===== src/rtl/operand_writeback_if.sv =====
// Writeback request channel between the execute stage and operand_writeback.
// The master issues a retiring instruction's operand write; the slave reports ready/done.
interface operand_writeback_if;
   logic        wb_valid;
   logic        wb_ready;
   logic [34:0] wb_desc;
   logic [2:0]  wb_dest_reg;
   logic        wb_byte;
   logic        wb_nowrite;
   logic [15:0] wb_result;
   logic [15:0] wb_pc;
   logic        wb_done;

   modport master (
      output wb_valid, wb_desc, wb_dest_reg, wb_byte, wb_nowrite, wb_result, wb_pc,
      input  wb_ready, wb_done
   );

   modport slave (
      input  wb_valid, wb_desc, wb_dest_reg, wb_byte, wb_nowrite, wb_result, wb_pc,
      output wb_ready, wb_done
   );
endinterface


===== src/rtl/operand_writeback.sv =====
// Retires one instruction: writes its result to a register or big-endian memory,
// then updates the PC and pulses wb_done. All outputs come straight from flops.
//
// state  | meaning
// IDLE   | wb_ready=1, waiting for a request
// REG_WR | one-cycle register-file write
// MEM_HI | high byte to EA, held until mem_ack
// MEM_LO | low byte to EA+1 (word) or EA (byte), held until mem_ack
// PC_UPD | one-cycle PC update and wb_done pulse
module operand_writeback (
   input  logic                      clk,
   input  logic                      reset,
   operand_writeback_if.slave        wb,
   output logic                      reg_we,
   output logic [2:0]                reg_waddr,
   output logic [15:0]               reg_wdata,
   output logic [1:0]                reg_be,
   output logic                      mem_we,
   output logic [15:0]               mem_addr,
   output logic [7:0]                mem_wdata,
   input  logic                      mem_ack,
   output logic                      pc_we,
   output logic [15:0]               pc_next
);

   typedef enum logic [2:0] {IDLE, REG_WR, MEM_HI, MEM_LO, PC_UPD} state_t;

   state_t      state, state_next;
   logic        ready_q, done_q;
   logic        accept;

   logic [15:0] lat_ea, lat_result, lat_pc;
   logic [2:0]  lat_dest;
   logic        lat_byte, lat_pc4;

   logic [15:0] n_ea, n_result, n_pc;
   logic [2:0]  n_dest;
   logic        n_byte, n_pc4;

   logic        reg_we_n, mem_we_n, pc_we_n, done_n, ready_n;
   logic [2:0]  reg_waddr_n;
   logic [15:0] reg_wdata_n, mem_addr_n, pc_next_n;
   logic [1:0]  reg_be_n;
   logic [7:0]  mem_wdata_n;

   // PC-relative flag and the low descriptor half carry nothing for this stage.
   logic        desc_unused;
   assign desc_unused = ^{wb.wb_desc[34], wb.wb_desc[15:0]};

   assign accept      = wb.wb_valid && ready_q;
   assign wb.wb_ready = ready_q;
   assign wb.wb_done  = done_q;

   always_comb begin
      state_next  = state;
      n_ea        = lat_ea;
      n_result    = lat_result;
      n_pc        = lat_pc;
      n_dest      = lat_dest;
      n_byte      = lat_byte;
      n_pc4       = lat_pc4;
      reg_we_n    = 1'b0;
      reg_waddr_n = 3'd0;
      reg_wdata_n = 16'h0000;
      reg_be_n    = 2'b00;
      mem_we_n    = 1'b0;
      mem_addr_n  = 16'h0000;
      mem_wdata_n = 8'h00;
      pc_we_n     = 1'b0;
      pc_next_n   = 16'h0000;
      done_n      = 1'b0;
      ready_n     = 1'b0;

      if (accept) begin
         n_ea     = wb.wb_desc[31:16];
         n_pc4    = wb.wb_desc[33];
         n_result = wb.wb_result;
         n_pc     = wb.wb_pc;
         n_dest   = wb.wb_dest_reg;
         n_byte   = wb.wb_byte;
      end

      case (state)
         IDLE: begin
            if (accept) begin
               if (wb.wb_nowrite)        state_next = PC_UPD;
               else if (!wb.wb_desc[32]) state_next = REG_WR;
               else if (wb.wb_byte)      state_next = MEM_LO;
               else                      state_next = MEM_HI;
            end
         end
         REG_WR:  state_next = PC_UPD;
         MEM_HI:  if (mem_ack) state_next = MEM_LO;
         MEM_LO:  if (mem_ack) state_next = PC_UPD;
         PC_UPD:  state_next = IDLE;
         default: state_next = IDLE;
      endcase

      // Outputs are decoded from the state being entered so they register with it.
      case (state_next)
         IDLE: ready_n = 1'b1;
         REG_WR: begin
            reg_we_n    = 1'b1;
            reg_waddr_n = n_dest;
            reg_wdata_n = n_byte ? {8'h00, n_result[7:0]} : n_result;
            reg_be_n    = n_byte ? 2'b01 : 2'b11;
         end
         MEM_HI: begin
            mem_we_n    = 1'b1;
            mem_addr_n  = n_ea;
            mem_wdata_n = n_result[15:8];
         end
         MEM_LO: begin
            mem_we_n    = 1'b1;
            mem_addr_n  = n_byte ? n_ea : n_ea + 16'd1;
            mem_wdata_n = n_result[7:0];
         end
         PC_UPD: begin
            pc_we_n   = 1'b1;
            done_n    = 1'b1;
            pc_next_n = n_pc + (n_pc4 ? 16'd4 : 16'd2);
         end
         default: ready_n = 1'b0;
      endcase
   end

   always_ff @(posedge clk) begin
      if (reset) begin
         state      <= IDLE;
         ready_q    <= 1'b1;
         done_q     <= 1'b0;
         lat_ea     <= 16'h0000;
         lat_result <= 16'h0000;
         lat_pc     <= 16'h0000;
         lat_dest   <= 3'd0;
         lat_byte   <= 1'b0;
         lat_pc4    <= 1'b0;
         reg_we     <= 1'b0;
         reg_waddr  <= 3'd0;
         reg_wdata  <= 16'h0000;
         reg_be     <= 2'b00;
         mem_we     <= 1'b0;
         mem_addr   <= 16'h0000;
         mem_wdata  <= 8'h00;
         pc_we      <= 1'b0;
         pc_next    <= 16'h0000;
      end else begin
         state      <= state_next;
         ready_q    <= ready_n;
         done_q     <= done_n;
         lat_ea     <= n_ea;
         lat_result <= n_result;
         lat_pc     <= n_pc;
         lat_dest   <= n_dest;
         lat_byte   <= n_byte;
         lat_pc4    <= n_pc4;
         reg_we     <= reg_we_n;
         reg_waddr  <= reg_waddr_n;
         reg_wdata  <= reg_wdata_n;
         reg_be     <= reg_be_n;
         mem_we     <= mem_we_n;
         mem_addr   <= mem_addr_n;
         mem_wdata  <= mem_wdata_n;
         pc_we      <= pc_we_n;
         pc_next    <= pc_next_n;
      end
   end

endmodule


===== src/flat_wrapper.sv =====
// flat-port wrapper written by rule: the top's interface ports become plain ports
module operand_writeback_flat 
  (clk, reset, reg_we, reg_waddr, reg_wdata, reg_be, mem_we, mem_addr, mem_wdata, mem_ack, pc_we, pc_next, wb_wb_valid, wb_wb_desc, wb_wb_dest_reg, wb_wb_byte, wb_wb_nowrite, wb_wb_result, wb_wb_pc, wb_wb_ready, wb_wb_done);
  operand_writeback_if wb_i ();
  input  logic clk;
  input  logic reset;
  output logic reg_we;
  output logic [2:0] reg_waddr;
  output logic [15:0] reg_wdata;
  output logic [1:0] reg_be;
  output logic mem_we;
  output logic [15:0] mem_addr;
  output logic [7:0] mem_wdata;
  input  logic mem_ack;
  output logic pc_we;
  output logic [15:0] pc_next;
  input wire logic [$bits(wb_i.wb_valid)-1:0] wb_wb_valid;
  input wire logic [$bits(wb_i.wb_desc)-1:0] wb_wb_desc;
  input wire logic [$bits(wb_i.wb_dest_reg)-1:0] wb_wb_dest_reg;
  input wire logic [$bits(wb_i.wb_byte)-1:0] wb_wb_byte;
  input wire logic [$bits(wb_i.wb_nowrite)-1:0] wb_wb_nowrite;
  input wire logic [$bits(wb_i.wb_result)-1:0] wb_wb_result;
  input wire logic [$bits(wb_i.wb_pc)-1:0] wb_wb_pc;
  output wire logic [$bits(wb_i.wb_ready)-1:0] wb_wb_ready;
  output wire logic [$bits(wb_i.wb_done)-1:0] wb_wb_done;
  assign wb_i.wb_valid = wb_wb_valid;
  assign wb_i.wb_desc = wb_wb_desc;
  assign wb_i.wb_dest_reg = wb_wb_dest_reg;
  assign wb_i.wb_byte = wb_wb_byte;
  assign wb_i.wb_nowrite = wb_wb_nowrite;
  assign wb_i.wb_result = wb_wb_result;
  assign wb_i.wb_pc = wb_wb_pc;
  assign wb_wb_ready = wb_i.wb_ready;
  assign wb_wb_done = wb_i.wb_done;
  operand_writeback u_core (.clk(clk), .reset(reset), .wb(wb_i), .reg_we(reg_we), .reg_waddr(reg_waddr), .reg_wdata(reg_wdata), .reg_be(reg_be), .mem_we(mem_we), .mem_addr(mem_addr), .mem_wdata(mem_wdata), .mem_ack(mem_ack), .pc_we(pc_we), .pc_next(pc_next));
endmodule

===== config.mk =====
export PLATFORM = asap7
export DESIGN_NAME = operand_writeback_flat
export DESIGN_NICKNAME = d
export VERILOG_FILES = /design/src/rtl/operand_writeback_if.sv /design/src/rtl/operand_writeback.sv /design/src/flat_wrapper.sv
export SDC_FILE = /design/constraint.sdc
export NUM_CORES = 1
export LEC_CHECK = 0
export BUFFER_PORTS_ARGS = -buffer_cell BUFx2_ASAP7_75t_R
export CAP_MARGIN = 10
export CORE_MARGIN = 2
export CORE_UTILIZATION = 55
export CORNER = TC
export CTS_CLUSTER_DIAMETER = 15
export CTS_CLUSTER_SIZE = 14
export DETAILED_ROUTE_END_ITERATION = 8
export GPL_TIMING_DRIVEN = 0
export MAX_ROUTING_LAYER = M5
export PLACE_DENSITY = 0.85
export RECOVER_POWER = 25
export SLEW_MARGIN = 5
export SYNTH_ARGS = -nofsm -noshare
export SYNTH_HDL_FRONTEND = slang
export SYNTH_SLANG_ARGS = --single-unit

===== constraint.sdc =====
# times in ps, capacitances in fF
create_clock -name clk -period 375 [get_ports clk]
set_clock_uncertainty 10 [all_clocks]
set_input_delay 56.25 -clock clk [delete_from_list [all_inputs] [get_ports clk]]
set_output_delay 56.25 -clock clk [all_outputs]
set_load 0.5 [all_outputs]

==> out/metrics.yaml, run 1 <==
grt:
  overflow: 0
  grt_pass1_wl_um: 2778
  grt_max_degree: 17
  grt_pass1_vias: 5542
  grtUsageTotal: 0.1103
floorplanning:
  dieArea_um2: 255.9
  core-area_um2: 138.6
  die_h_um: 16.00
  ioPinCount: 142
  die_w_um: 16.00
  core.rowCount: 43
  start_util: 0.5715
cts:
  clk_path_buf_depth: 2
  root_buffer: "BUFx4"
  tritoncts: "done"
  cts.sinks: 119
  postCtsSetupRepairBufs: 0
  clkSlewWorstSetupHoldPaths_ps: 15
  clk_latency_ps: 84
  htreeDepth: 4
  cts_made_buffers: 17
sta:
  slew_viol_final: 0
  setup_viol: 0
  period_share: 0.9451
  hold_violations: 0
  setup_tns_ps: 0
  timing.fmax_mhz: 2822
  fin_crit_ps: 354.4
  rsz0062_at_grt: "no"
  max_slew_margin: 0.7889
  tightest_slew_ps: 67.57
cells_and_area:
  drive_above_1_share: 0.3488
  final_common_cell: "BUFx2"
  nFillCells: 688
  syn_to_final_growth_pct: 21.36
  layout_common_cells: "BUFx2, DFFHQNx1, INVx1, NOR2x1, AO21x1"
  antennaDiodeCount: 0
  nets: 860
detailed_routing:
  wl_per_cell_um: 2.041
  drt_iter0_markers: 126
  vias_per_cell: 6.597
  num_vias: 5825
  dr.pass1.iters: 4
  drtAntennaViolNets: 0
  wl_um: 1802
  drc: 0
logic_synthesis:
  synth_area_per_cell_um2: 0.1245
  syn-num-nets: 712
  syn-cell-area_um2: 79.18
  ys.flop_type: "DFFHQNx1"
  synth_comb_area_leader: "simple AND/OR/NAND/NOR gates"
  ys_seq_elements: 119
  syn_inst: 636
  synth-adder-area-share: 0
  synth_cell_types: 38
  yosysSeqAreaShare: 0.4382
  synthSimpleGateAreaFrac: 0.2836
  synth-async-reset-ratio: 0
  ys_warn_count: 1
  synth-xor-area-share: 0.01418
  synth_compound_area_frac: 0.1637
hold_path:
  min_path_type: "primary input to flip-flop"
  hold_depth: 4
critical_path:
  arrival_ps: 414
  path_class: "flip-flop to flip-flop"
  reg2reg_slack_ps: 21
  crit_path_end_kind: "flip-flop"
  rr_worst_depth: 9
  worstPathRequired_ps: 435
  crit_fanout: 10
  start_kind: "flip-flop"
placed_design:
  place_congestion: 0.6609
  port_buffers: 123
  place_hpwl_um: 1423
power_and_ir_drop:
  power_per_cell_area_mw_per_mm2: 10720
  leakage_nw: 84.33
  power.total_mw: 1.030
  ir_drop_mv: 4.736
run:
  maxCapViolCount: 0
run_status:
  status: "completed"
-- worst max-delay path: stages, from the launching register on --
cell      delay [ps]
DFFHQNx1          50
BUFx2             40
INVx6             17
BUFx12f           22
BUFx3             29
AO21x1            33
AOI22x1           30
AND5x1            56
AND3x1            29
OA21x2            21
-- where the power goes --
part           switching (mW)  internal (mW)  total, mW
registers             0.00990          0.413      0.423
logic                   0.110         0.0825      0.193
clock network           0.173          0.242      0.415
total                   0.293          0.737       1.03
-- state kept, by name (all words and copies together), names as in the netlist, 2 cells and up --
signal	cells
u_core.lat_dest	3
u_core.reg_wdata	16
u_core.reg_be	2
u_core.lat_pc	16
u_core.mem_wdata	8
u_core.reg_waddr	3
u_core.state	2
u_core.pc_next	16
u_core.mem_addr	16
u_core.lat_result	16
u_core.lat_ea	16
-- what timing repair did --
action                    CTS  global route
hold endpoints to repair    6             5
hold buffers                3             3
gates resized for setup     0             0
-- final timing paths --
path	startpoint	to
max	u_core.wb.wb_ready	u_core.pc_next[15]
min	wb_wb_result[4]	u_core.lat_result[4]
max reg2reg	u_core.wb.wb_ready	u_core.pc_next[15]
min reg2reg	u_core.lat_dest[2]	u_core.reg_waddr[2]
-- per-stage QoR --
stage / area, µm² / utilization / cells / hold WS, ps / setup slack, ps
6_report: 96.10 / 0.6936 / 883 / 6.038 / 20.59
5_1_grt: 96.10 / 0.6936 / 883 / 4.199 / 11.65
4_1_cts: 96.07 / 0.6934 / 880 / 0.3921 / 31.20
3_5_place_dp: 90.66 / 0.6543 / 845 / 55.45 / 14.14
3_3_place_gp: 90.66 / 0.6543 / 845 / 55.24 / 15.57
2_1_floorplan: 79.18 / - / 636 / 54.19 / 51.70
-- synthesized netlist by cell type (all sizes together), types with 10 or more instances --
cell,n,share of area
AND4,10,0.013
DFFHQN,119,0.44
INV,108,0.061
AOI21,14,0.021
NOR2,83,0.092
AND3,32,0.036
OR3,17,0.019
NAND2,39,0.044
AO21,63,0.070
BUF,36,0.039
AND2,34,0.038
OA211,14,0.021
-- per-layer routing --
metal / track usage / share of wire / wire length [µm] / vias up
M7: - / 0 / 0 / -
M1: - / - / - / 2344
M4: 0.03862 / 0.12 / 216 / 104
M2: 0.1716 / 0.35 / 634 / 2956
M5: 0.03642 / 0.055 / 99 / 0
M6: - / 0 / 0 / 0
M3: 0.1676 / 0.47 / 850 / 421
-- cell type report --
class / count / area, µm² / share of cell area
Inverter: 108 / 4.841 / 0.05037
Multi-Input combinational cell: 373 / 36.54 / 0.3802
Buffer: 36 / 2.916 / 0.03034
Timing Repair Buffer: 129 / 9.404 / 0.09786
Tap cell: 86 / 2.508 / 0.02610
Clock buffer: 21 / 4.112 / 0.04279
Clock inverter: 11 / 1.079 / 0.01123
Sequential cell: 119 / 34.70 / 0.3611
-- logic make-up (layout without fill, tap and decap cells) --
group | count (synthesis) | after routing
DFF | 119 | 119
xor gates and xnor gates | 7 | 7
and+or+nand+nor | 244 | 244
AOI/OAI and AO/OA | 122 | 122
buffers and inverters | 144 | 305
Note: power is estimated with default switching activity, not from simulation.
==> run 2: changes to the inputs <==
- CORE_UTILIZATION: 55 -> 58
- PLACE_DENSITY: 0.85 -> 0.89
- clock period: 375 -> 460 ps (I/O delays scaled with it)
==> run 2 against run 1 <==
  * Routed wire length up 0.94%
  * Global-route usage increased by 0.56 points
  * Total power is 14% lower
  * Final cell count down 0.91%
  * Combinational power is 20% lower
  * Critical endpoint is now u_core.mem_wdata[4]
  * Largest cell class unchanged
  * Highest routed layer unchanged
==> out/metrics.yaml, run 2 (synthesized netlist as in run 1, its figures left out) <==
run_status:
  status: "completed"
grt:
  grt_pass1_wl_um: 2781  # +0.11%
  overflow: 0  # unchanged
  grtUsageTotal: 0.1159  # +0.005645
  grt_max_degree: 17  # unchanged
  grt_pass1_vias: 5574  # +0.58%
power_and_ir_drop:
  p_int_uw: 659.0  # -11%
  p_comb_frac: 0.175  # -0.012
  power.total_uw: 889.1  # -14%
  swShare: 0.2587  # -0.02561
  p_seq_frac: 0.389  # -0.022
  p_sw_uw: 230.0  # -21%
  leakage_nw: 85.08  # +0.89%
  p_clk_frac: 0.437  # +0.034
  power_per_cell_area_mw_per_mm2: 9234  # -14%
  ir_drop_mv: 3.593  # -24%
sta:
  max_slew_margin: 0.7212  # -0.06766
  period_share: 0.8571  # -0.08798
  fin_crit_ps: 394.3  # +39.86 ps
  setup_tns_ps: 0  # unchanged
  setup_viol: 0  # unchanged
  slew_viol_final: 0  # unchanged
  tightest_slew_ps: 89.22  # +21.65 ps
  timing.fmax_mhz: 2536  # -10%
  rsz0062_at_grt: "no"
  hold_violations: 0  # unchanged
  holdWs_ps: 12.11  # +6.069 ps
  worst_slack_ps: 65.73  # +45.14 ps
cells_and_area:
  layout_common_cells: "BUFx2, DFFHQNx1, INVx1, NOR2x1, AO21x1"
  syn_to_final_growth_pct: 21.60
  nFillCells: 638  # -7.3%
  antennaDiodeCount: 0  # unchanged
  final_common_cell: "BUFx2"
  drive_above_1_share: 0.3413  # -0.007468
  nets: 854  # -0.70%
critical_path:
  rr_worst_depth: 9  # unchanged
  start_kind: "flip-flop"
  endpoint: "u_core.mem_wdata[4]"
  worstPathRequired_ps: 518  # +84 ps
  crit-reg2reg-launch: "u_core.wb.wb_ready"
  crit_path_end_kind: "flip-flop"
  crit_path_start: "u_core.wb.wb_ready"
  crit_fanout: 10  # unchanged
  path_class: "flip-flop to flip-flop"
  arrival_ps: 452  # +39 ps
  r2r_end: "u_core.mem_wdata[4]"
  reg2reg_slack_ps: 66  # +45 ps
detailed_routing:
  drtAntennaViolNets: 0  # unchanged
  num_vias: 5903  # +1.3%
  drc: 0  # unchanged
  drt_iter0_markers: 102  # -19%
  wl_um: 1819  # +0.94%
  dr.pass1.iters: 4  # unchanged
  wl_per_cell_um: 2.079  # +1.9%
  vias_per_cell: 6.746  # +2.3%
cts:
  htreeDepth: 4  # unchanged
  cts_made_buffers: 17  # unchanged
  clkSlewWorstSetupHoldPaths_ps: 15  # about the same
  root_buffer: "BUFx4"
  cts_hold_buf: 0  # -3
  tritoncts: "done"
  clk_path_buf_depth: 2  # unchanged
  cts_resized: 0  # unchanged
  cts.sinks: 119  # unchanged
  clk_latency_ps: 83  # about the same
  postCtsSetupRepairBufs: 0  # unchanged
placed_design:
  port_buffers: 123  # unchanged
  dp_slack_ps: 88.10  # +73.97 ps
  place_congestion: 0.6800  # +2.9%
  place_hpwl_um: 1427  # +0.34%
hold_path:
  min_path_type: "primary input to flip-flop"
floorplanning:
  start_util: 0.6014  # +0.02994
  die_w_um: 15.68  # -2.0%
  die_h_um: 15.68  # -2.0%
  core-area_um2: 131.7  # -5.0%
  dieArea_um2: 246.0  # -3.9%
  core.rowCount: 42  # -2.3%
  ioPinCount: 142  # unchanged
run:
  maxCapViolCount: 0  # unchanged
-- run 2: final cells by class --
type / count / area [µm²] / area share
Buffer: 36 / 2.887 / 0.02998
Tap cell: 84 / 2.449 / 0.02544
Sequential cell: 119 / 34.70 / 0.3604
Timing Repair Buffer: 123 / 8.967 / 0.09313
Inverter: 108 / 4.768 / 0.04952
Clock inverter: 5 / 0.4666 / 0.004846
Multi-Input combinational cell: 373 / 36.48 / 0.3789
Clock buffer: 27 / 5.570 / 0.05784
-- run 2: worst min-delay path by stage --
stage,endpoint,start,cells after the start,slack (ps)
after floorplan,u_core.lat_dest[0],u_core.lat_dest[0],2,54
after global routing,u_core.lat_pc[1],wb_wb_pc[1],2,10
after CTS,u_core.lat_pc[15],reset,2,11
after global placement,u_core.reg_waddr[2],u_core.lat_dest[2],2,55
final,u_core.lat_pc[6],reset,2,12
after detailed placement,u_core.lat_dest[0],u_core.lat_dest[0],2,56
-- run 2: per-layer routing --
metal / vias up / wire length, µm / global-route usage / share of wire
M7: - / 0 / - / 0
M6: 0 / 0 / - / 0
M5: 0 / 91 / 0.03254 / 0.050
M4: 90 / 222 / 0.03774 / 0.12
M3: 430 / 859 / 0.1783 / 0.47
M2: 3051 / 645 / 0.1854 / 0.35
M1: 2332 / - / - / -
-- run 2: stage by stage --
step	std cells	util	cell area, µm²
2_1_floorplan	636	-	79.18
3_3_place_gp	843	0.6882	90.60
3_5_place_dp	843	0.6882	90.60
4_1_cts	875	0.7340	96.64
5_1_grt	875	0.7313	96.29
6_report	875	0.7313	96.29
-- run 2: power by group through the flow --
stage	Sequential, mW	Combinational [mW]	Clock [mW]
floorplan	0.354	0.123	0
global placement	0.354	0.153	0
detailed placement	0.355	0.156	0
CTS	0.346	0.157	0.389
global route	0.346	0.162	0.400
finish	0.345	0.155	0.388
-- run 2: worst max-delay path: stages (launching register included) --
cell      delay [ps]
DFFHQNx1          49
BUFx2             35
INVx1             35
NAND2x1           57
BUFx2             53
BUFx2             50
NOR2x1            17
AO21x1            33
INVx1             12
OA211x2           26
==> run 3: changes to the inputs <==
- GPL_TIMING_DRIVEN: 0 -> 1
- HOLD_SLACK_MARGIN: unset -> 15.0
==> run 3 against run 2 <==
  * Core utilization decreased by 1.5 points
  * Combinational power shrank 5%
  * First-iteration DRC count up 81%
  * Final cell count fell by 2.2%
  * Global-route usage down 0.70 points
  * Critical endpoint is now u_core.mem_addr[15]
  * Largest power group unchanged
==> out/metrics.yaml, run 3 (synthesized netlist as in run 1, its figures left out) <==
cts:
  cts_made_buffers: 17  # unchanged
  cts.sinks: 119  # unchanged
  htreeDepth: 4  # unchanged
  postCtsSetupRepairBufs: 0  # unchanged
  tritoncts: "done"
  root_buffer: "BUFx4"
  clk_path_buf_depth: 2  # unchanged
  clk_latency_ps: 83  # about the same
  clkSlewWorstSetupHoldPaths_ps: 15  # about the same
critical_path:
  crit_fanout: 41  # +31
  path_class: "flip-flop to flip-flop"
  crit_path_start: "u_core.wb.wb_ready"
  worstPathRequired_ps: 520  # about the same
  crit-reg2reg-launch: "u_core.wb.wb_ready"
  reg2reg_slack_ps: 74  # +8 ps
  r2r_end: "u_core.mem_addr[15]"
  arrival_ps: 446  # -7 ps
  rr_worst_depth: 7  # -2
  start_kind: "flip-flop"
  crit_path_end_kind: "flip-flop"
hold_path:
  hold_depth: 4  # +2
  min_path_type: "primary input to flip-flop"
  hold_start: "wb_wb_result[13]"
  min_to: "u_core.lat_result[13]"
power_and_ir_drop:
  ir_drop_mv: 4.214  # +17%
  power.total_uw: 849.2  # -4.5%
  power_per_cell_area_mw_per_mm2: 9000  # -2.5%
  leakage_nw: 82.04  # -3.6%
cells_and_area:
  design_area_um2: 94.35  # -2.0%
  final_common_cell: "BUFx2"
  antennaDiodeCount: 0  # unchanged
  nets: 835  # -2.2%
  drive_above_1_share: 0.3277  # -0.01362
  syn_to_final_growth_pct: 19.15
  layout_common_cells: "BUFx2, DFFHQNx1, INVx1, NOR2x1, AO21x1"
placed_design:
  port_buffers: 124  # +0.81%
  dp_slack_ps: 44.05  # -44.05 ps
  place_congestion: 0.6521  # -4.1%
  place_hpwl_um: 1267  # -11%
  post_dp_cell_area_um2: 88.35  # -2.5%
floorplanning:
  die_w_um: 15.68  # unchanged
  core.rowCount: 42  # unchanged
  core-area_um2: 131.7  # unchanged
  start_util: 0.6014  # unchanged
  dieArea_um2: 246.0  # unchanged
  die_h_um: 15.68  # unchanged
  ioPinCount: 142  # unchanged
detailed_routing:
  num_vias: 5694  # -3.5%
  dr.pass1.iters: 3  # -1
  drtAntennaViolNets: 0  # unchanged
  drc: 0  # unchanged
  vias_per_cell: 6.652  # -1.4%
  wl_per_cell_um: 1.973  # -5.1%
  wl_um: 1689  # -7.1%
  drt_iter0_markers: 185  # +81%
sta:
  max_slew_margin: 0.5565  # -0.1647
  setup_viol: 0  # unchanged
  worst_slack_ps: 73.64  # +7.909 ps
  fin_crit_ps: 386.4  # -7.909 ps
  rsz0062_at_grt: "no"
  period_share: 0.8399  # -0.01719
  setup_tns_ps: 0  # unchanged
  hold_violations: 0  # unchanged
  timing.fmax_mhz: 2588  # +2.0%
  slew_viol_final: 0  # unchanged
  holdWs_ps: 18.98  # +6.877 ps
  tightest_slew_ps: 141.9  # +52.72 ps
grt:
  grt_max_degree: 42  # +25
  grt_pass1_vias: 5494  # -1.4%
  grt_pass1_wl_um: 2649  # -4.7%
  overflow: 0  # unchanged
  grtUsageTotal: 0.1089  # -0.007031
run_status:
  status: "completed"
run:
  maxCapViolCount: 0  # unchanged
run 3: changes by cell type in the layout (fill, tap and decap cells not counted), sizes merged:
cell / before / now
INV: 113 / 116
BUF: 186 / 164
run 3: report_power, final:
part	switching [mW]	leakage, nW	total (mW)	internal (mW)
Clock	0.131	7.96	0.355	0.225
Sequential	0.00868	26.5	0.346	0.337
Combinational	0.0860	47.6	0.148	0.0620
run 3: layer usage:
| metal | vias to the layer above | track usage | share of wire | wire [µm] |
|---|---|---|---|---|
| M1 | 2294 | - | - | - |
| M2 | 2954 | 0.1748 | 0.36 | 613 |
| M3 | 367 | 0.1601 | 0.46 | 774 |
| M4 | 79 | 0.04334 | 0.13 | 214 |
| M5 | 0 | 0.03171 | 0.052 | 87 |
| M6 | 0 | - | 0 | 0 |
| M7 | - | - | 0 | 0 |
run 3: worst max path at each step:
| stage | endpoint | slack, ps |
|---|---|---|
| after floorplan | u_core.mem_addr[9] | 137 |
| after global placement | u_core.mem_addr[9] | 50 |
| after detailed placement | u_core.mem_addr[9] | 44 |
| after CTS | u_core.pc_next[12] | 80 |
| after global routing | u_core.pc_next[12] | 61 |
| final | u_core.mem_addr[15] | 74 |
run 3: through the flow:
stage	std cells	utilization
global placement	817	0.6711
CTS	854	0.7156
finish	856	0.7166
floorplan	636	-
global route	856	0.7166
detailed placement	817	0.6711
run 3: repair_timing:
action                    CTS  global route
resized for setup           0             0
hold buffers                5             2
hold endpoints to repair    8             2
run 3: area by class of cell:
cell class | count | area, µm²
timing repair buffer | 140 | 10.32
sequential | 119 | 34.70
tap | 84 | 2.449
clock buffer | 24 | 4.855
fill | 607 | 37.31
inverter | 108 | 4.841
clock inverter | 8 | 0.6415
multi-input combinational | 373 | 36.54
run 3: critical path, stage by stage (launching register included):
cell and delay, ps:
DFFHQNx1 67, INVx6 37, AND5x1 55, AO21x1 44, NAND2x1 36, INVx2 52, AND4x1 43, AO21x1 17
